File: src/rtl/load_store_unit.sv
// ============================================================================
//  Module   : load_store_unit
//  Purpose  : Turns byte/half/word core accesses into aligned word-wide memory
//             transactions with byte enables, and returns extended load data.
//             The optional BUSY timeout is enabled by defining LSU_TIMEOUT_EN.
//  Revision : 1.0 - initial release
// ============================================================================
`default_nettype none

module load_store_unit #(
  parameter int WORD_SIZE      = 32,
  parameter int TIMEOUT_CYCLES = 16
) (
  input  logic                 clk,
  input  logic                 rst,
  input  logic                 req_valid,
  output logic                 req_ready,
  input  logic                 req_we,
  input  logic [1:0]           req_size,
  input  logic                 req_unsigned,
  input  logic [WORD_SIZE-1:0] req_addr,
  input  logic [WORD_SIZE-1:0] req_wdata,
  output logic                 resp_valid,
  output logic [WORD_SIZE-1:0] resp_rdata,
  output logic                 resp_error,
  output logic                 mem_req,
  output logic                 mem_we,
  output logic [WORD_SIZE-1:0] mem_addr,
  output logic [3:0]           mem_be,
  output logic [WORD_SIZE-1:0] mem_wdata,
  input  logic                 mem_ack,
  input  logic [WORD_SIZE-1:0] mem_rdata
);

  localparam logic [1:0] IDLE = 2'd0;
  localparam logic [1:0] BUSY = 2'd1;
  localparam logic [1:0] RESP = 2'd2;

  localparam logic [1:0] SZ_BYTE = 2'b00;
  localparam logic [1:0] SZ_HALF = 2'b01;
  localparam logic [1:0] SZ_WORD = 2'b10;

  if (WORD_SIZE != 32 || TIMEOUT_CYCLES < 1) begin : g_param_check
    $error("load_store_unit: WORD_SIZE must be 32 and TIMEOUT_CYCLES >= 1");
  end

  logic [1:0]           state;
  logic [1:0]           size_q;
  logic [1:0]           off_q;
  logic                 unsigned_q;
  logic                 we_q;

  logic                 legal;
  logic [3:0]           be_calc;
  logic [WORD_SIZE-1:0] wdata_calc;
  logic [WORD_SIZE-1:0] shifted;
  logic [WORD_SIZE-1:0] load_data;
  logic                 timeout_hit;

  assign req_ready = (state == IDLE) && !rst;

  always_comb begin
    legal      = 1'b0;
    be_calc    = 4'b0000;
    wdata_calc = '0;
    case (req_size)
      SZ_BYTE: begin
        legal      = 1'b1;
        be_calc    = 4'b0001 << req_addr[1:0];
        wdata_calc = {4{req_wdata[7:0]}};
      end
      SZ_HALF: begin
        legal      = !req_addr[0];
        be_calc    = 4'b0011 << req_addr[1:0];
        wdata_calc = {2{req_wdata[15:0]}};
      end
      SZ_WORD: begin
        legal      = (req_addr[1:0] == 2'b00);
        be_calc    = 4'b1111;
        wdata_calc = req_wdata;
      end
      default: legal = 1'b0;
    endcase
  end

  // Extraction uses the offset/size captured at accept, not the live request.
  always_comb begin
    shifted   = mem_rdata >> {off_q, 3'b000};
    load_data = shifted;
    case (size_q)
      SZ_BYTE: load_data = {{24{shifted[7] & ~unsigned_q}}, shifted[7:0]};
      SZ_HALF: load_data = {{16{shifted[15] & ~unsigned_q}}, shifted[15:0]};
      default: load_data = shifted;
    endcase
  end

`ifdef LSU_TIMEOUT_EN
  logic [$clog2(TIMEOUT_CYCLES+1)-1:0] cnt;

  // Fires on the BUSY cycle whose un-acked edge brings the count to the limit.
  assign timeout_hit = !mem_ack && (cnt == TIMEOUT_CYCLES[$clog2(TIMEOUT_CYCLES+1)-1:0] - 1'b1);

  always_ff @(posedge clk) begin
    if (rst || state != BUSY) begin
      cnt <= '0;
    end else if (!mem_ack) begin
      cnt <= cnt + 1'b1;
    end
  end
`else
  assign timeout_hit = 1'b0;
`endif

  always_ff @(posedge clk) begin
    if (rst) begin
      state      <= IDLE;
      size_q     <= 2'b00;
      off_q      <= 2'b00;
      unsigned_q <= 1'b0;
      we_q       <= 1'b0;
      mem_req    <= 1'b0;
      mem_we     <= 1'b0;
      mem_addr   <= '0;
      mem_be     <= 4'b0000;
      mem_wdata  <= '0;
      resp_valid <= 1'b0;
      resp_rdata <= '0;
      resp_error <= 1'b0;
    end else begin
      resp_valid <= 1'b0;
      case (state)
        IDLE: begin
          if (req_valid) begin
            size_q     <= req_size;
            off_q      <= req_addr[1:0];
            unsigned_q <= req_unsigned;
            we_q       <= req_we;
            if (legal) begin
              state     <= BUSY;
              mem_req   <= 1'b1;
              mem_we    <= req_we;
              mem_addr  <= {req_addr[WORD_SIZE-1:2], 2'b00};
              mem_be    <= be_calc;
              mem_wdata <= wdata_calc;
            end else begin
              state      <= RESP;
              resp_valid <= 1'b1;
              resp_error <= 1'b1;
              resp_rdata <= '0;
            end
          end
        end
        BUSY: begin
          if (mem_ack || timeout_hit) begin
            state      <= RESP;
            mem_req    <= 1'b0;
            mem_we     <= 1'b0;
            mem_be     <= 4'b0000;
            resp_valid <= 1'b1;
            resp_error <= !mem_ack;
            resp_rdata <= (mem_ack && !we_q) ? load_data : '0;
          end
        end
        RESP: state <= IDLE;
        default: state <= IDLE;
      endcase
    end
  end

endmodule

`default_nettype wire
File: config.mk
export PLATFORM = asap7
export DESIGN_NAME = load_store_unit
export DESIGN_NICKNAME = d
export VERILOG_FILES = /design/src/rtl/load_store_unit.sv
export SDC_FILE = /design/constraint.sdc
export NUM_CORES = 1
export LEC_CHECK = 0
export BUFFER_PORTS_ARGS = -buffer_cell BUFx2_ASAP7_75t_R
export CAP_MARGIN = 20
export CORE_MARGIN = 1
export CORE_UTILIZATION = 40
export CORNER = TC
export CTS_CLUSTER_DIAMETER = 8
export CTS_CLUSTER_SIZE = 28
export DETAILED_ROUTE_END_ITERATION = 8
export PLACE_DENSITY = 0.75
export SYNTH_ARGS = -nofsm -noshare
export SYNTH_HDL_FRONTEND = slang
export SYNTH_SLANG_ARGS = --single-unit
File: constraint.sdc
# times in ps, capacitances in fF
create_clock -name clk -period 292 [get_ports clk]
set_input_delay 58.4 -clock clk [delete_from_list [all_inputs] [get_ports clk]]
set_output_delay 58.4 -clock clk [all_outputs]
set_load 1 [all_outputs]
Word level (Yosys, flattened, before mapping). Cells that the tools add are included.

Bits in registers: 110. Output and inout port bits: 105. Memory bits (writable): 0. Bits of input ports: 104. Latch bits: 0. Memory bits (read-only): 0. Memories kept: 0.

$mul: 0. Multiplexer cells: 32. Equality and inequality tests: 8. Order comparisons: 0. $add $sub $neg: 0. Shift-type cells: 3. Div/mod/pow operators: 0. Reduce and logical (&&, ||, !) cells: 16. Bitwise logic cells: 3.

Operators by type and width (number): two-way mux 32 bit (4); one-hot mux 32 bit (2 select lines) (2); one-hot mux 32 bit (3 select lines) (1); right shift 32 x 5 -> 32 bit (1); two-way mux 4 bit (3); one-hot mux 4 bit (3 select lines) (1); two-way mux 1 bit (11); zero test 2 bit (4); inequality test 2 bit, second input constant (4); one-hot mux 1 bit (2 select lines) (4); one-hot mux 4 bit (2 select lines) (1); AND reduction 4 bit (2); equality test 2 x 1 -> 1 bit, second input constant (3); two-way mux 2 bit (3); zero test 1 bit (4); one-hot mux 2 bit (2 select lines) (1); AND reduction 2 bit (2); << shifter 1 x 2 -> 4 bit, first input constant (1); << shifter 2 x 2 -> 4 bit, first input constant (1); one-hot mux 1 bit (3 select lines) (1); AND reduction 3 bit (1); bitwise AND 1 bit (2); equality test 2 bit, second input constant (1); logical AND 1 bit (2); other kinds (2) (2).

Depth between registers and ports, before layout. Gate-level depths: netlist (run 1).

Word-level depth: 6. Mapped depth: 7.

Worst setup path after synthesis (run 1). No wires, ideal clock.

Path type: input-to-reg. Start: input req_size[0]. End: register resp_rdata[16]. Slack: 32.0 ps. Path buffers: 2. Library setup time: 20.3 ps. Arrival: 239.8 ps. Data required time: 271.7 ps. Cell stages on the path: 7. Path through: BUFx6f > OR3x1 > AO32x1 > NAND2x2 > AND2x4 > BUFx6f > AO221x2.

Word-level cells in the longest chain between the ends: 4. Elaborated cells on any way between the ends: 6. Classes of those cells: eq/ne: 3; mux: 1; reduce/logical: 2.

Ends and longest elaborated chain: from (decl) (line 19) `input logic [1:0] req_size,`; equality test 2 bit, or another cell as far along (line 66) `case (req_size)`; one-hot mux 1 bit (3 select lines) (*) (line 66); inequality test 2 bit (no line) (*); AND reduction 4 bit (no line) (*); to (signal assigned) (line 161) `resp_rdata <= (mem_ack && !we_q) ? load_data : '0;`; to (decl) (line 24) `output logic [WORD_SIZE-1:0] resp_rdata,`.

Every way passes the cells marked *; elsewhere a longest branch is shown, timed or not. A chain may end at the register's enable or synchronous reset.

Final worst setup path (run 1).
Start: register state[1]. End: output req_ready.

Word-level cells in the longest chain between the ends: 2.

Ends and longest elaborated chain: from (decl) (line 47) `logic [1:0] state;`; from (signal assigned) (line 116) `state <= IDLE;`; from (signal assigned) (line 139) `state <= BUSY;`; from (signal assigned) (line 146) `state <= RESP;`; zero test 2 bit (line 60) `assign req_ready = (state == IDLE) && !rst;`; logical AND 1 bit (line 60); to (decl) (line 17) `output logic req_ready,`.

Every way passes these cells.

==> out/results.tsv, run 1 <==
metric	value	unit
antenna-violating nets left	0	
count of state elements after synthesis	110	
clock latency at the later pin of the worst-skew pair	68	ps
Max IR drop VDD	2.665	mV
Residual DRC	0	
Max Cap Viol	0	
power per cell area	10320	mW/mm^2
crit start category	flop	
status	finished, final reports clean	
Worst EP arrival	215	ps
Worst Reg-to-Reg Cells	6	
Post-CTS Hold Buffers	0	
CTS tree	built	
Max clock buf depth	2	
Syn Std Cell Area	78.16	um^2
fill count	994	
initial detailed-routing violation count	242	
total track usage	0.08787	
Critical R2R Capture	resp_rdata[18]	
Critical Path End Type	output port	
CP Max Fanout	14	
First-pass DRT Iterations	4	
area share of the largest cell type after synthesis	0.4104	
Required @ worst endpoint	234	ps
Reg clk slew, reported paths	33	ps
WP depth	3	
min-delay src	req_we	
final worst path period need	273.7	ps
Hold WC Path Type	input port to flop	
CP Cell Sequence	BUFx6f > AND3x1 > BUFx2	
Peak Freq	3654	MHz
Crit-path slowest cell	DFFHQNx1	
Setup Total Neg Slack	0	ps
worst slew pin tran	170.2	ps
Die Y	15.98	um
RSZ-0062 raised after global routing	false	
Crit Path Class	flop to output port	
Slew Viols, Final	0	
distinct cell type count after synthesis	31	
leak pwr	88.97	nW
via count	6240	
die area	255.3	um^2
biggest cell delay along the critical path	66	ps
Primary FF master, synth	DFFHQNx1	
DIE WIDTH	15.98	um
Yosys warnings	1	
CP endpoint	req_ready	
Max Clock Skew	5.100	ps
r2r startpoint	off_q[0]	
ratio of cells with drive above 1 in the final layout	0.5470	
wire length of the first global-routing pass	2925	um
R2R Setup Slk	25	ps
core area	191.8	um^2
fin crit share	0.9373	
final setup violation count	0	
Port Buffers	206	
Post-Synthesis Cells	605	
ranking of synthesized cells by area	DFFHQNx1 41%, OA211x2 11%, INVx1 6.8%, AND2x2 6.0%, AO221x1 5.6%	
CTS Buf Count	9	
Synth area leader	DFFHQNx1	
FFs w/ async S/R, synth	0	
gr ovfl total	0	
CP top delay family	flip-flops	
number of nets in the layout	907	
CP Buf/Inv Count	2	
Pwr Total	0.0009981	W
row count	51	
gpl congestion	0.5657	
relative slew slack	0.4682	
Final Hold Viols	0	
P&R area growth vs syn	23.73	%
Setup Fix Bufs, Post-CTS	0	
antenna fix cells	0	
Routed WL	1910	um
Starting Density	0.4074	
largest net degree at the start of global routing	85	
via/cell ratio	6.857	
worst hold slack	13.48	ps
syn_area_per_cell	0.1292	um^2
post_cts resized	0	
clock sink count	110	
crit path launch	state[1]	
io pins	209	
sequential cell area fraction in the yosys report	0.4104	
Final HPWL DP	1473	um
Avg WL per Cell	2.099	um
vias in the first global route	5704	
H-tree depth	3	
CTS root buf	BUFx4	
## worst min-delay path by stage
stage          slack, ps  cells past startpoint             end
6_report              13                      3          mem_we
5_1_grt                9                      3          mem_we
4_1_cts               12                      3          mem_we
3_5_place_dp          53                      1   resp_rdata[8]
3_3_place_gp          52                      1   resp_rdata[8]
2_1_floorplan         51                      1  resp_rdata[10]
## cell usage in the layout, fill, tap and decap left out, types with 8 or more instances in the layout
cell type,count
AOI21x1,8
DFFHQNx1,110
AND2x2,54
INVx1,122
BUFx2,207
BUFx4,9
AO21x1,28
AO221x2,10
OR2x2,32
AO32x1,11
AO22x1,9
OA211x2,71
BUFx3,19
OA21x2,13
AND3x1,13
AO221x1,30
OR3x1,10
## per-stage QoR
stage               std cells  area, um^2  setup WS (ps)    util
floorplan                 606       78.21          31.95       -
global placement          894       94.35          17.77  0.4918
detailed placement        894       94.35          13.96  0.4918
CTS                       910       96.71          16.05  0.5041
global route              910       96.71          8.223  0.5041
finish                    910       96.71          18.32  0.5041
## Yosys cell counts, drive strengths merged, types with 2 or more instances
| cell | number |
|---|---|
| AO21 | 29 |
| NOR2 | 4 |
| OR3 | 10 |
| BUF | 45 |
| AOI21 | 8 |
| AO22 | 9 |
| AO221 | 40 |
| AO32 | 11 |
| AOI211 | 2 |
| AND3 | 15 |
| INV | 123 |
| AND2 | 56 |
| OAI22 | 7 |
| DFFHQN | 110 |
| OR2 | 32 |
| NAND2 | 9 |
| OA21 | 13 |
| AO211 | 7 |
| OA211 | 71 |
## worst reg2reg max path: stages (launching register included)
cell,delay [ps]
DFFHQNx1,62
BUFx6f,31
NAND2x1,16
OA211x2,42
AOI211x1,16
OA211x2,51
AO221x2,37
## power by group
group / internal, W / switching (W) / total, W
registers: 0.000482 / 0.0000101 / 0.000492
logic: 0.000127 / 0.000113 / 0.000240
clock network: 0.000108 / 0.000157 / 0.000265
total: 0.000718 / 0.000280 / 0.000998
## registers in the layout (all words and copies together), names as in the netlist
| name | cells |
|---|---|
| mem_addr | 30 |
| mem_be | 4 |
| mem_req | 1 |
| mem_wdata | 32 |
| mem_we | 1 |
| off_q | 2 |
| resp_error | 1 |
| resp_rdata | 32 |
| resp_valid | 1 |
| size_q | 2 |
| state | 2 |
| unsigned_q | 1 |
| we_q | 1 |
## per-layer routing
layer / track usage / vias to the layer above / wire [um]
M2: 0.2040 / 3171 / 738
M1: - / 2469 / -
M7: 0 / - / 0
M4: 0.04552 / 108 / 257
M5: 0.03155 / 0 / 102
M6: 0 / 0 / 0
M3: 0.1531 / 492 / 811
## cells by family (layout without fill, tap and decap cells)
group,after synthesis,in the layout,share of synthesized area
AND/OR/NAND/NOR,128,128,0.1485
buffers and inverters,168,370,0.1253
AO/OA/AOI/OAI,198,198,0.3152
flip-flops,110,110,0.4104
other,1,2,0.0005596
## layout make-up
class,instances,area [um^2],area share
clock buffers,12,1.545,0.01598
repair buffers,231,17.55,0.1815
multi-input cells,326,36.26,0.3749
well taps,102,2.974,0.03076
clock inverters,4,0.8165,0.008443
tie cells,2,0.08748,0.0009046
flip-flops and latches,110,32.08,0.3317
inverters,123,5.395,0.05578
Power figures use the tool's default switching activity.
==> run 2: changes to the inputs <==
--- a/config.mk
+++ b/config.mk
@@ -14,6 +14,7 @@
 export CTS_CLUSTER_SIZE = 28
 export DETAILED_ROUTE_END_ITERATION = 8
 export PLACE_DENSITY = 0.75
+export REMOVE_ABC_BUFFERS = 1
 export SYNTH_ARGS = -nofsm -noshare
 export SYNTH_HDL_FRONTEND = slang
 export SYNTH_SLANG_ARGS = --single-unit
==> run 2 against run 1 <==
Non-clock buffer count rose by 2. Power down 2.8%. Global-route usage is 0.094 points higher. Utilization fell by 0.11 points. Clock skew grew 0.70 ps. Hold slack lost 1.5 ps. Clock power fell by 11%. Final cell count is 0.11% higher. Flip-flop and latch count is the same. Via count is 2.8% higher. Critical path type unchanged. Largest power group unchanged.
==> out/results.tsv, run 2 (synthesis gave the netlist of run 1 again) <==
metric	value	unit	change
min-delay src	mem_rdata[29]		was req_we
antenna fix cells	0		unchanged
biggest cell delay along the critical path	68	ps	was 66 ps
Port Buffers	206		unchanged
CTS tree	built		unchanged
Crit-path slowest cell	DFFHQNx1		unchanged
wire length of the first global-routing pass	2963	um	was 2925 um
gr ovfl total	0		unchanged
Final HPWL DP	1471	um	was 1473 um
worst slew pin tran	106.5	ps	was 170.2 ps
number of nets in the layout	909		was 907
clock sink count	110		unchanged
CP Cell Sequence	BUFx6f > AND3x1 > BUFx2		unchanged
largest net degree at the start of global routing	85		unchanged
row count	51		unchanged
CP Max Fanout	16		was 14
post_cts resized	0		unchanged
CTS root buf	BUFx4		unchanged
Reg clk slew, reported paths	38	ps	was 33 ps
status	finished, final reports clean		unchanged
First-pass DRT Iterations	4		unchanged
vias in the first global route	5885		was 5704
total track usage	0.08881		was 0.08787
Max Clock Skew	5.804	ps	was 5.100 ps
H-tree depth	3		unchanged
Worst EP arrival	224	ps	was 215 ps
Slew Viols, Final	0		unchanged
ratio of cells with drive above 1 in the final layout	0.5476		was 0.5470
hold path depth	2		was 3
Routed WL	1921	um	was 1910 um
Residual DRC	0		unchanged
die area	255.3	um^2	unchanged
via/cell ratio	7.044		was 6.857
worst hold slack	11.95	ps	was 13.48 ps
RSZ-0062 raised after global routing	false		unchanged
crit start category	flop		unchanged
leak pwr	89.12	nW	was 88.97 nW
final setup violation count	0		unchanged
Worst Reg-to-Reg Cells	6		unchanged
Die Y	15.98	um	unchanged
Post-Route Utilization	0.5030		was 0.5041
core area	191.8	um^2	unchanged
Setup Fix Bufs, Post-CTS	0		unchanged
leading cell type in the layout, fill and taps excluded	BUFx2		unchanged
Max Cap Viol	0		unchanged
fin crit share	0.9663		was 0.9373
Starting Density	0.4074		unchanged
fill count	1025		was 994
gpl congestion	0.5833		was 0.5657
hold endpoint	resp_rdata[29]		was mem_we
r2r startpoint	off_q[1]		was off_q[0]
CTS Buf Count	9		unchanged
largest registers	mem_wdata (32), resp_rdata (32), mem_addr (30)		unchanged
commonest non-fill, non-tap cells in the layout	206 x BUFx2, 122 x INVx1, 110 x DFFHQNx1		was 207 x BUFx2, 122 x INVx1, 110 x DFFHQNx1
Final Hold Viols	0		unchanged
Crit Path Class	flop to output port		unchanged
Required @ worst endpoint	234	ps	about the same
via count	6417		was 6240
Post-CTS Hold Buffers	0		unchanged
Max clock buf depth	2		unchanged
Peak Freq	3544	MHz	was 3654 MHz
power per cell area	10050	mW/mm^2	was 10320 mW/mm^2
clock latency at the later pin of the worst-skew pair	69	ps	was 68 ps
R2R Setup Slk	23	ps	was 25 ps
DIE WIDTH	15.98	um	unchanged
Critical R2R Capture	resp_rdata[15]		was resp_rdata[18]
CP top delay family	flip-flops		unchanged
Avg WL per Cell	2.109	um	was 2.099 um
Critical Path End Type	output port		unchanged
io pins	209		unchanged
Max IR drop VDD	2.675	mV	was 2.665 mV
Hold WC Path Type	input port to flop		unchanged
P&R area growth vs syn	23.45	%	was 23.73%
initial detailed-routing violation count	154		was 242
CP Buf/Inv Count	2		unchanged
Setup Total Neg Slack	0	ps	unchanged
final worst path period need	282.2	ps	was 273.7 ps
antenna-violating nets left	0		unchanged
relative slew slack	0.6673		was 0.4682
-- run 2: cell types whose count changed in the layout (fill, tap and decap cells not counted), sizes merged --
cell,change
BUF,-1
CKINVDC,-1
INV,+3
-- run 2: metrics by stage --
| stage | setup slack [ps] | instances | total power (W) | area, um^2 |
|---|---|---|---|---|
| finish | 9.849 | 911 | 0.0009701 | 96.49 |
| CTS | 11.63 | 911 | 0.0009730 | 96.49 |
| global route | 2.624 | 911 | 0.0009970 | 96.49 |
| detailed placement | 10.53 | 896 | 0.0007537 | 94.70 |
| floorplan | -130.8 | 561 | 0.0006628 | 73.80 |
| global placement | 12.16 | 896 | 0.0007527 | 94.70 |
-- run 2: per-layer routing --
| layer | wire, um | share of wire | up-vias | global-route usage |
|---|---|---|---|---|
| M1 | - | - | 2472 | - |
| M2 | 717 | 0.37 | 3355 | 0.1992 |
| M3 | 809 | 0.42 | 492 | 0.1542 |
| M4 | 308 | 0.16 | 98 | 0.05807 |
| M5 | 85 | 0.044 | 0 | 0.02810 |
| M6 | 0 | 0 | 0 | 0 |
| M7 | 0 | 0 | - | 0 |
-- run 2: final cells by class --
type	count	area [um^2]	share of cell area
clock buffer	9	0.9185	0.009519
tie	2	0.08748	0.0009066
tap	102	2.974	0.03083
sequential	110	32.08	0.3324
clock inverter	6	0.8748	0.009066
inverter	123	5.395	0.05591
multi-input combinational	326	36.26	0.3758
timing repair buffer	233	17.90	0.1856
-- run 2: where the power goes --
part | switching, W | internal [W]
Clock | 0.000165 | 0.0000711
Sequential | 0.0000108 | 0.000482
Combinational | 0.000113 | 0.000128
-- run 2: how the worst max path moves through the flow --
stage	from	endpoint	depth (start not counted)
global route	state[1]	req_ready	3
finish	state[1]	req_ready	3
detailed placement	req_size[0]	mem_wdata[0]	7
floorplan	state[1]	mem_wdata[10]	4
global placement	req_size[0]	mem_wdata[5]	7
CTS	state[1]	req_ready	3
==> run 3: changes to the inputs <==
--- a/config.mk
+++ b/config.mk
@@ -13,7 +13,7 @@
 export CTS_CLUSTER_DIAMETER = 8
 export CTS_CLUSTER_SIZE = 28
 export DETAILED_ROUTE_END_ITERATION = 8
-export PLACE_DENSITY = 0.75
+export PLACE_DENSITY = 0.64
 export REMOVE_ABC_BUFFERS = 1
 export SYNTH_ARGS = -nofsm -noshare
 export SYNTH_HDL_FRONTEND = slang
==> run 3 against run 2 <==
Clock skew shrank 1.8 ps. Design area grew 0.15%. Via count is 0.86% higher. Hold slack improved by 3.7 ps. Largest power group unchanged. Wire length grew 4.3%. Worst setup slack better by 2.4 ps. Final cell count is 0.11% lower. Clock-buffer cell count increased by 4.
==> out/results.tsv, run 3 (synthesis gave the netlist of run 1 again) <==
metric	value	unit	change
worst slew pin tran	109.0	ps	was 106.5 ps
dpl ws	8.476	ps	was 10.53 ps
row count	51		unchanged
relative slew slack	0.6594		was 0.6673
Critical Path End Type	output port		unchanged
Starting Density	0.4074		unchanged
register area	32.08	um^2	unchanged
clock latency at the later pin of the worst-skew pair	67	ps	was 69 ps
largest net degree at the start of global routing	85		unchanged
Reg clk slew, reported paths	31	ps	was 38 ps
Crit Path Class	flop to output port		unchanged
RSZ-0062 raised after global routing	false		unchanged
crit start category	flop		unchanged
crit path launch	state[1]		unchanged
sw frac	0.2750		was 0.2975
via/cell ratio	7.112		was 7.044
antenna-violating nets left	0		unchanged
fin cells	910		was 911
Residual DRC	0		unchanged
Max IR drop VDD	3.091	mV	was 2.675 mV
Worst EP arrival	221	ps	was 224 ps
Peak Freq	3575	MHz	was 3544 MHz
final setup violation count	0		unchanged
clock sink count	110		unchanged
status	finished, final reports clean		unchanged
Routed WL	2003	um	was 1921 um
P&R area growth vs syn	23.63	%	was 23.45%
largest registers	mem_wdata (32), resp_rdata (32), mem_addr (30)		unchanged
Combinational Power Share	0.241		was 0.249
DIE WIDTH	15.98	um	unchanged
min-delay src	req_we		was mem_rdata[29]
Required @ worst endpoint	234	ps	about the same
antenna fix cells	0		unchanged
Max clock buf depth	2		unchanged
wire length of the first global-routing pass	3089	um	was 2963 um
# placed instances	893		was 896
CP Max Fanout	7		was 16
CTS Buf Count	9		unchanged
number of nets in the layout	907		was 909
vias in the first global route	6037		was 5885
Hold WC Path Type	input port to flop		unchanged
CTS root buf	BUFx4		unchanged
fill count	1000		was 1025
Max Clock Skew	3.976	ps	was 5.804 ps
P_int	0.0007257	W	was 0.0006815 W
Post-CTS Hold Buffers	0		unchanged
Slew Viols, Final	0		unchanged
R2R Setup Slk	16	ps	was 23 ps
Final Hold Viols	0		unchanged
Port Buffers	206		unchanged
Final HPWL DP	1556	um	was 1471 um
Multi-input gate area	36.26	um^2	unchanged
via count	6472		was 6417
gr ovfl total	0		unchanged
ratio of cells with drive above 1 in the final layout	0.5470		was 0.5476
leading cell type in the layout, fill and taps excluded	BUFx2		unchanged
final worst path period need	279.7	ps	was 282.2 ps
total track usage	0.09323		was 0.08881
io pins	209		unchanged
Avg WL per Cell	2.201	um	was 2.109 um
core area	191.8	um^2	unchanged
commonest non-fill, non-tap cells in the layout	208 x BUFx2, 122 x INVx1, 110 x DFFHQNx1		was 206 x BUFx2, 122 x INVx1, 110 x DFFHQNx1
First-pass DRT Iterations	4		unchanged
power per cell area	10360	mW/mm^2	was 10050 mW/mm^2
r2r startpoint	off_q[0]		was off_q[1]
Reg power frac	0.493		was 0.508
gpl congestion	0.5786		was 0.5833
leak pwr	89.34	nW	was 89.12 nW
Die Y	15.98	um	unchanged
initial detailed-routing violation count	206		was 154
fin crit share	0.9580		was 0.9663
Max Cap Viol	0		unchanged
H-tree depth	3		unchanged
Final WS setup	12.27	ps	was 9.849 ps
CTS tree	built		unchanged
Clock power frac	0.267		was 0.243
die area	255.3	um^2	unchanged
P_sw	0.0002754	W	was 0.0002886 W
==> run 3: final timing paths <==
| check | end | cells after the start |
|---|---|---|
| worst max register to register | resp_rdata[25] | 6 |
| worst min-delay path | mem_we | 3 |
| worst max-delay path | req_ready | 3 |
| worst min register to register | resp_rdata[14] | 1 |
==> run 3: power by group through the flow <==
stage | combinational [W] | clock [W] | sequential [W]
6_report | 0.000241 | 0.000267 | 0.000493
5_1_grt | 0.000253 | 0.000284 | 0.000494
4_1_cts | 0.000241 | 0.000269 | 0.000493
3_5_place_dp | 0.000240 | 0 | 0.000513
3_3_place_gp | 0.000238 | 0 | 0.000513
2_1_floorplan | 0.000146 | 0 | 0.000517
==> run 3: through the flow <==
stage	util	power [W]	TNS (ps)	cell area, um^2	hold WS, ps
final	0.5037	0.001001	0	96.64	15.65
after global placement	0.4916	0.0007513	0	94.32	52.51
after floorplan	-	0.0006628	-10595	73.80	50.54
after global routing	0.5037	0.001031	0	96.64	10.88
after detailed placement	0.4916	0.0007532	0	94.32	53.15
after CTS	0.5030	0.001004	0	96.49	13.75
==> run 3: what timing repair did <==
item	4_1_cts	5_1_grt
setup endpoints to repair	0	1
resized for setup	0	1
setup buffers	0	1
hold endpoints to repair	0	0
==> run 3: per-layer routing <==
metal | GRT usage | up-vias | wire length (um)
M7 | 0 | - | 0
M6 | 0 | 0 | 0
M5 | 0.04191 | 0 | 135
M4 | 0.03705 | 143 | 215
M3 | 0.1767 | 490 | 912
M2 | 0.2022 | 3370 | 739
M1 | - | 2469 | -
==> run 3: critical path, cell delays in order, from the launching register on <==
cell and delay [ps]:
DFFHQNx1 74, BUFx6f 30, AND3x1 28, BUFx2 21
==> run 3: cell type report <==
type | instances | area share
multi-input combinational | 326 | 0.3752
sequential | 110 | 0.3319
clock inverter | 3 | 0.004828
clock buffer | 13 | 0.01765
tie | 2 | 0.0009053
timing repair buffer | 231 | 0.1829
tap | 102 | 0.03078
inverter | 123 | 0.05582
